[config.mk]
export PLATFORM = asap7
export DESIGN_NAME = operand_issue
export DESIGN_NICKNAME = d
export VERILOG_FILES = /design/src/rtl/operand_issue.sv
export SDC_FILE = /design/constraint.sdc
export NUM_CORES = 2
export LEC_CHECK = 0
export BUFFER_PORTS_ARGS = -buffer_cell BUFx2_ASAP7_75t_R
export CORE_AREA = 1.2 1.2 43.8 44
export CORNER = BC
export CTS_BUF_LIST = BUFx4_ASAP7_75t_R
export DETAILED_ROUTE_END_ITERATION = 10
export DIE_AREA = 0 0 45 45.2
export PLACE_DENSITY = 0.71
export SYNTH_ARGS = -nofsm -noshare
export SYNTH_HDL_FRONTEND = slang
export SYNTH_SLANG_ARGS = --single-unit
[constraint.sdc]
# times in ps, capacitances in fF
create_clock -name clk -period 340 [get_ports clk]
set_input_delay 51 -clock clk [delete_from_list [all_inputs] [get_ports clk]]
set_output_delay 51 -clock clk [all_outputs]
set_load 5 [all_outputs]
[src/rtl/operand_issue.sv]
// Operand issue stage: register file, per-register pending scoreboard and a registered
// operand hand-off to the ALU. Define OPERAND_ISSUE_WB_BYPASS_EN to forward writeback data.
module operand_issue #(
   parameter int DATA_WIDTH = 32,
   parameter int ADDR_WIDTH = 5
) (
   input  logic                  clk,
   input  logic                  rst_n,
   input  logic                  in_valid,
   output logic                  in_ready,
   input  logic [ADDR_WIDTH-1:0] in_rs1,
   input  logic [ADDR_WIDTH-1:0] in_rs2,
   input  logic [ADDR_WIDTH-1:0] in_rd,
   input  logic [DATA_WIDTH-1:0] in_imm,
   input  logic                  in_use_imm,
   input  logic [2:0]            in_aluctrl,
   input  logic                  in_wr_en,
   output logic                  out_valid,
   input  logic                  out_ready,
   output logic [DATA_WIDTH-1:0] aluop1,
   output logic [DATA_WIDTH-1:0] aluop2,
   output logic [2:0]            aluctrl,
   output logic [ADDR_WIDTH-1:0] out_rd,
   output logic                  out_wr_en,
   input  logic                  wb_en,
   input  logic [ADDR_WIDTH-1:0] wb_addr,
   input  logic [DATA_WIDTH-1:0] wb_data
);
   localparam int NREG = 2 ** ADDR_WIDTH;

   logic [DATA_WIDTH-1:0] rf_reg [NREG];
   logic [NREG-1:0]       pending_reg;
   logic [NREG-1:0]       pending_next;

   logic                  out_valid_reg;
   logic [DATA_WIDTH-1:0] aluop1_reg;
   logic [DATA_WIDTH-1:0] aluop2_reg;
   logic [2:0]            aluctrl_reg;
   logic [ADDR_WIDTH-1:0] out_rd_reg;
   logic                  out_wr_en_reg;

   logic                  wb_hit;
   logic                  rs1_byp;
   logic                  rs2_byp;
   logic                  rs1_busy;
   logic                  rs2_busy;
   logic                  hazard;
   logic                  accept;
   logic [DATA_WIDTH-1:0] rs1_val;
   logic [DATA_WIDTH-1:0] rs2_val;
   logic [DATA_WIDTH-1:0] op2_val;

   assign wb_hit = wb_en && (wb_addr != '0);

`ifdef OPERAND_ISSUE_WB_BYPASS_EN
   assign rs1_byp = wb_hit && (wb_addr == in_rs1);
   assign rs2_byp = wb_hit && (wb_addr == in_rs2);
`else
   assign rs1_byp = 1'b0;
   assign rs2_byp = 1'b0;
`endif

   // A source is blocked while its register is still owed a writeback.
   assign rs1_busy = pending_reg[in_rs1] && !rs1_byp;
   assign rs2_busy = pending_reg[in_rs2] && !rs2_byp && !in_use_imm;
   assign hazard   = in_valid && (rs1_busy || rs2_busy);
   assign in_ready = (!out_valid_reg || out_ready) && !hazard;
   assign accept   = in_valid && in_ready;

   assign rs1_val = rs1_byp ? wb_data : rf_reg[in_rs1];
   assign rs2_val = rs2_byp ? wb_data : rf_reg[in_rs2];
   assign op2_val = in_use_imm ? in_imm : rs2_val;

   // Per-register scoreboard update; a new claim beats a same-cycle writeback.
   genvar gi;
   generate
      for (gi = 0; gi < NREG; gi++) begin : g_pend
         if (gi == 0) begin : g_zero
            assign pending_next[gi] = 1'b0;
         end else begin : g_bit
            logic set_bit;
            logic clr_bit;
            assign set_bit = accept && in_wr_en && (in_rd == ADDR_WIDTH'(gi));
            assign clr_bit = wb_en && (wb_addr == ADDR_WIDTH'(gi));
            assign pending_next[gi] = set_bit || (pending_reg[gi] && !clr_bit);
         end
      end
   endgenerate

   always_ff @(posedge clk or negedge rst_n) begin
      if (!rst_n) begin
         for (int i = 0; i < NREG; i++) rf_reg[i] <= '0;
      end else if (wb_hit) begin
         rf_reg[wb_addr] <= wb_data;
      end
   end

   always_ff @(posedge clk or negedge rst_n) begin
      if (!rst_n) begin
         pending_reg <= '0;
      end else begin
         pending_reg <= pending_next;
      end
   end

   // Output stage holds everything while the ALU stalls.
   always_ff @(posedge clk or negedge rst_n) begin
      if (!rst_n) begin
         out_valid_reg <= 1'b0;
         aluop1_reg    <= '0;
         aluop2_reg    <= '0;
         aluctrl_reg   <= '0;
         out_rd_reg    <= '0;
         out_wr_en_reg <= 1'b0;
      end else if (accept) begin
         out_valid_reg <= 1'b1;
         aluop1_reg    <= rs1_val;
         aluop2_reg    <= op2_val;
         aluctrl_reg   <= in_aluctrl;
         out_rd_reg    <= in_rd;
         out_wr_en_reg <= in_wr_en;
      end else if (out_ready) begin
         out_valid_reg <= 1'b0;
      end
   end

   assign out_valid = out_valid_reg;
   assign aluop1    = aluop1_reg;
   assign aluop2    = aluop2_reg;
   assign aluctrl   = aluctrl_reg;
   assign out_rd    = out_rd_reg;
   assign out_wr_en = out_wr_en_reg;
endmodule
### After elaboration in Yosys (flattened, before gate mapping)

Index checks and enable logic that the tools add are counted.

* bits in registers: 1129
* output and inout bits: 75
* logic and storage cells: 295

* order comparisons: 6
* eq/ne operators: 62
* multiplexer cells: 16
* bitwise operators: 3
* reductions and logical operators: 169

Operators by type and width (number)
* $bwmux W1024: 1
* $bmux W32 S5: 2
* $mux W32: 6
* $demux W32 S5: 1
* $eq A5 B5 Y1 const B: 32
* $logic_and A1 B1 Y1: 100
* $eq A5 B4 Y1 const B: 16
* $eq A5 B3 Y1 const B: 8
* $logic_not A1 Y1: 34
* $logic_or A1 B1 Y1: 33
* $eq A5 B2 Y1 const B: 4
* $ge A6 B6 Y1 const B: 3
* $not A5 Y6: 3
* $lt A5 B6 Y1 const B: 2
* $bmux W1 S5: 2
* $eq A5 B1 Y1 const B: 2
* $lt A6 B1 Y1 const B: 1
* $reduce_bool A5 Y1: 1
* $mux W1: 4
* $reduce_bool A2 Y1: 1

### Logic depth before layout (Yosys ltp)

* depth in word-level cells: 11
* gate-level depth with buffers: 11

### Worst setup path before layout

Ideal clock, no wire load.

* kind: input to output
* start: in in_rs2[2]
* end: out in_ready
* arrival time: 249.0 ps
* required time: 289.0 ps
* slack: 40.0 ps
* stages on the path: 10
* buffers on the path: 3
* path through: BUFx2 > NOR2x1 > OA211x2 > AOI21x1 > OA211x2 > AO221x1 > BUFx3 > BUFx3 > AO21x1 > OA21x2

* word-level cells in the longest chain between the ends: 7

RTL lines
* start, declared: line 12 `input logic [ADDR_WIDTH-1:0] in_rs2,`
* $bmux W1 S5: line 65 `assign rs2_busy = pending_reg[in_rs2] && !rs2_byp && !in_use_imm;`
* $mux W1 (not written as such): line 65
* $logic_and A1 B1 Y1: line 65
* $logic_or A1 B1 Y1: line 66 `assign hazard = in_valid && (rs1_busy || rs2_busy);`
* $logic_and A1 B1 Y1: line 66
* $logic_not A1 Y1: line 67 `assign in_ready = (!out_valid_reg || out_ready) && !hazard;`
* $logic_and A1 B1 Y1: line 67
* end, declared: line 10 `output logic in_ready,`

Every way passes these cells. The select of a mux whose other input is x is not followed.

### Worst setup path in the final report

* start: reg pending_reg[25]
* end: out in_ready

* word-level cells in the longest chain between the ends: 7
* elaborated cells on any way between the ends: 9

RTL lines
* start, declared: line 32 `logic [NREG-1:0] pending_reg;`
* start signal, assigned: line 102 `pending_reg <= pending_next;`
* $bmux W1 S5: line 65
* $mux W1 (not written as such): line 65
* $logic_and A1 B1 Y1: line 65
* $logic_or A1 B1 Y1 (*): line 66
* $logic_and A1 B1 Y1 (*): line 66
* $logic_not A1 Y1 (*): line 67
* $logic_and A1 B1 Y1 (*): line 67

Mark *: on every way between the ends. The rest lies on a longest branch, timed or not. The select of a mux whose other input is x is not followed.

==> metrics <==
FF/Latch Area between 400 and 500 sq um; RD Place Congestion between 0.6 and 0.7; Seq/Total Area, Yosys 0.419; core region area 0.00180 sq mm; Final Hold Vio Count 0; VDD IR-drop max between 0.006 and 0.007 V; Clock Skew between 8 and 9 ps; Root Buffer Master BUFx4; via count 82054; placed inst area around 0.0010 sq mm; gr ovfl total 0; Synth area leader DFFASRHQNx1; M3 Wirelength 15300 um; area grow syn2layout 9.62%; final worst slack -10.5 ps; share of layout cells above drive strength 1 0.261; failing checks negative setup slack; crit path from pending_reg[25]; antenna fix cells 0; Critical Path RT slightly below 300 ps; Internal Power 10.7 mW; Worst-Margin Slew roughly 320 ps; CTS Buffer Depth 3; Critical R2R Launch pending_reg[11]; CTS Sinks roughly 1100; most frequent cells in the layout 1356 x AO21x1, 1097 x DFFASRHQNx1, 1097 x TIEHIx1, 916 x NOR2x1, 759 x OA211x2; RSZ-0062 raised after global routing true; Yosys reg bits roughly 1100; DR pass1 iterations 5; Fin Hold WS 10.1 ps; total CTS buffers 190; vias in the first global route roughly 69000; CP most frequent cell AO21x1; leakage power about 550 nW; largest cells by area after synthesis DFFASRHQNx1 42%, AO21x1 12%, OA211x2 8.9%; Avg Cell Area, Syn 0.131 sq um; most common cell after layout, fill and taps aside AO21x1; I/O Pins ~170; Slew headroom 0.0102; H-tree Lvls 4; Netlist Area Pre-Place 993 sq um; post-route cell area ~0.0011 sq mm; Cells after Synth 7597; sequential share of power 0.435; count of final setup violators 1; DRC Markers 0; CP endpoint kind output port; asr flop ratio synth 1.00; IO buf count ~170; Fillers a little under 10000; die span in y about 45 um; Routed WL ~32000 um; Slowest cell on crit path DFFASRHQNx1; Max Slew Vio Count 0; Routed Antenna Nets 0; worst skew pair latency 105 ps; routed length per instance ~3.4 um; vias per cell slightly below 9; Post-synth top flop DFFASRHQNx1; Total Die Area ~0.002 sq mm; num rows around 160; nets@finish between 8000 and 9000; Min-Delay Path Class in2reg; fmax approximately 2900 MHz; number of flip-flops in the largest register between 900 and 1000; Initial Util 0.551; Die X 45 um; drt initial violations between 2000 and 2500; status complete, but fails checks; multi-input logic area around 490 sq um; critical path cell sequence NAND2x1 > OA211x2 > AOI221x1 > AO21x1 > AO221x2 > AO21x1 > OA21x2 > BUFx6f; Critical Path Max Stage Delay around 56 ps; M4 Wirelength around 6600 um; Comb power frac 0.336; M2 WL roughly 9000 um; crit path max fanout 3; Yosys warning count 1; first-pass GRT wire length 45000 um; DP HPWL approximately 20000 um; crit share post-route 1.03; Synth top area share 0.419; GRT Total Usage 0.183; largest net degree at the start of global routing 194; maximum capacitance violations 0; Clock transition at path regs around 14 ps; Tmin final approximately 350 ps; CTS tree built; Clk pwr share 0.229; Setup CP Type reg2out; switching share of power 0.346; power density over the cells ~15000 mW/mm^2; P_sw 5.67 mW; CP startpoint kind register; crit path DAT between 200 and 300 ps; Unique masters post-synth 32; Hold Crit Start wb_data[19]
[synthesized netlist by cell type, types with 9 or more instances]
library cell  instances
OA31x2                9
AO21x1             1356
AOI21x1              12
AOI211x1             77
OR2x2               149
OA21x2              154
OR3x1               201
OR4x1                84
OAI22x1              19
DFFASRHQNx1        1097
AND2x2              207
BUFx4f                9
BUFx2               715
OA211x2             759
AO32x1               78
NOR2x1              917
BUFx3                50
NAND2x1             739
AO221x1              62
OAI21x1              75
AND4x1               10
AND3x1              209
INVx1               587
[cells by family (layout without fill, tap and decap cells)]
family                 after synthesis  in the layout  synth area share
AOI/OAI and AO/OA                 2609           2609             0.273
and+or+nand+nor                   2519           2519             0.223
buffers and inverters             1371           1597            0.0851
DFF                               1097           1097             0.419
other                                1           1097         0.0000440
[power by group through the flow]
stage	Sequential, mW	Combinational (mW)	Clock [mW]
after detailed placement	7.21	5.31	0
after global placement	7.20	5.26	0
after global routing	7.19	5.69	3.93
after CTS	7.12	5.42	3.74
after floorplan	7.08	4.54	0
final	7.14	5.51	3.76
[worst paths after layout]
kind	to	slack, ps	cells after the start
setup / recovery	in_ready	-11	8
max in group asynchronous	rf_reg[210]	160	7
setup reg to reg	out_rd[0]	39	12
min in group asynchronous	rf_reg[463]	15	5
hold / removal	rf_reg[147]	10	3
hold reg to reg	pending_reg[24]	41	1
[repair_timing]
item	CTS	global route
setup buffers	12	2
pin swaps	0	0
hold buffers	191	0
endpoints found under the setup margin	1	1
resized for setup	4	0
endpoints found under the hold margin	1498	0
[critical path: cells and delay by family (launching register included)]
| kind | cells | cell delay (ps) |
|---|---|---|
| flip-flops | 1 | 56 |
| buffers and inverters | 1 | 14 |
| AO/OA/AOI/OAI | 6 | 111 |
| AND/OR/NAND/NOR | 1 | 13 |
[metal layers]
layer  vias up  share of wire  global-route usage
M3        8862           0.48               0.365
M1       27217              -                   -
M5          25          0.033              0.0392
M4         881           0.21              0.0756
M7           -              0                   0
M6           0         0.0010                   0
M2       45069           0.28               0.421
[layout make-up]
type,count,area share
tap,393,0.0105
timing repair buffer,696,0.0586
clock buffer,266,0.0249
inverter,589,0.0239
multi-input combinational,5128,0.453
clock inverter,46,0.00254
tie,1097,0.0441
sequential,1097,0.382
[per-stage QoR]
step	std cells	setup slack [ps]	power [mW]	util	setup TNS, ps
after floorplan	8693	40.0	11.6	-	0
after global placement	8794	-11.8	12.5	0.578	-335
after detailed placement	8794	-9.63	12.5	0.578	-238
after CTS	9309	-17.8	16.3	0.603	-17.8
after global routing	9312	-23.6	16.8	0.604	-23.6
final	9312	-10.5	16.4	0.604	-10.5
Note: power is estimated with default switching activity, not from simulation.
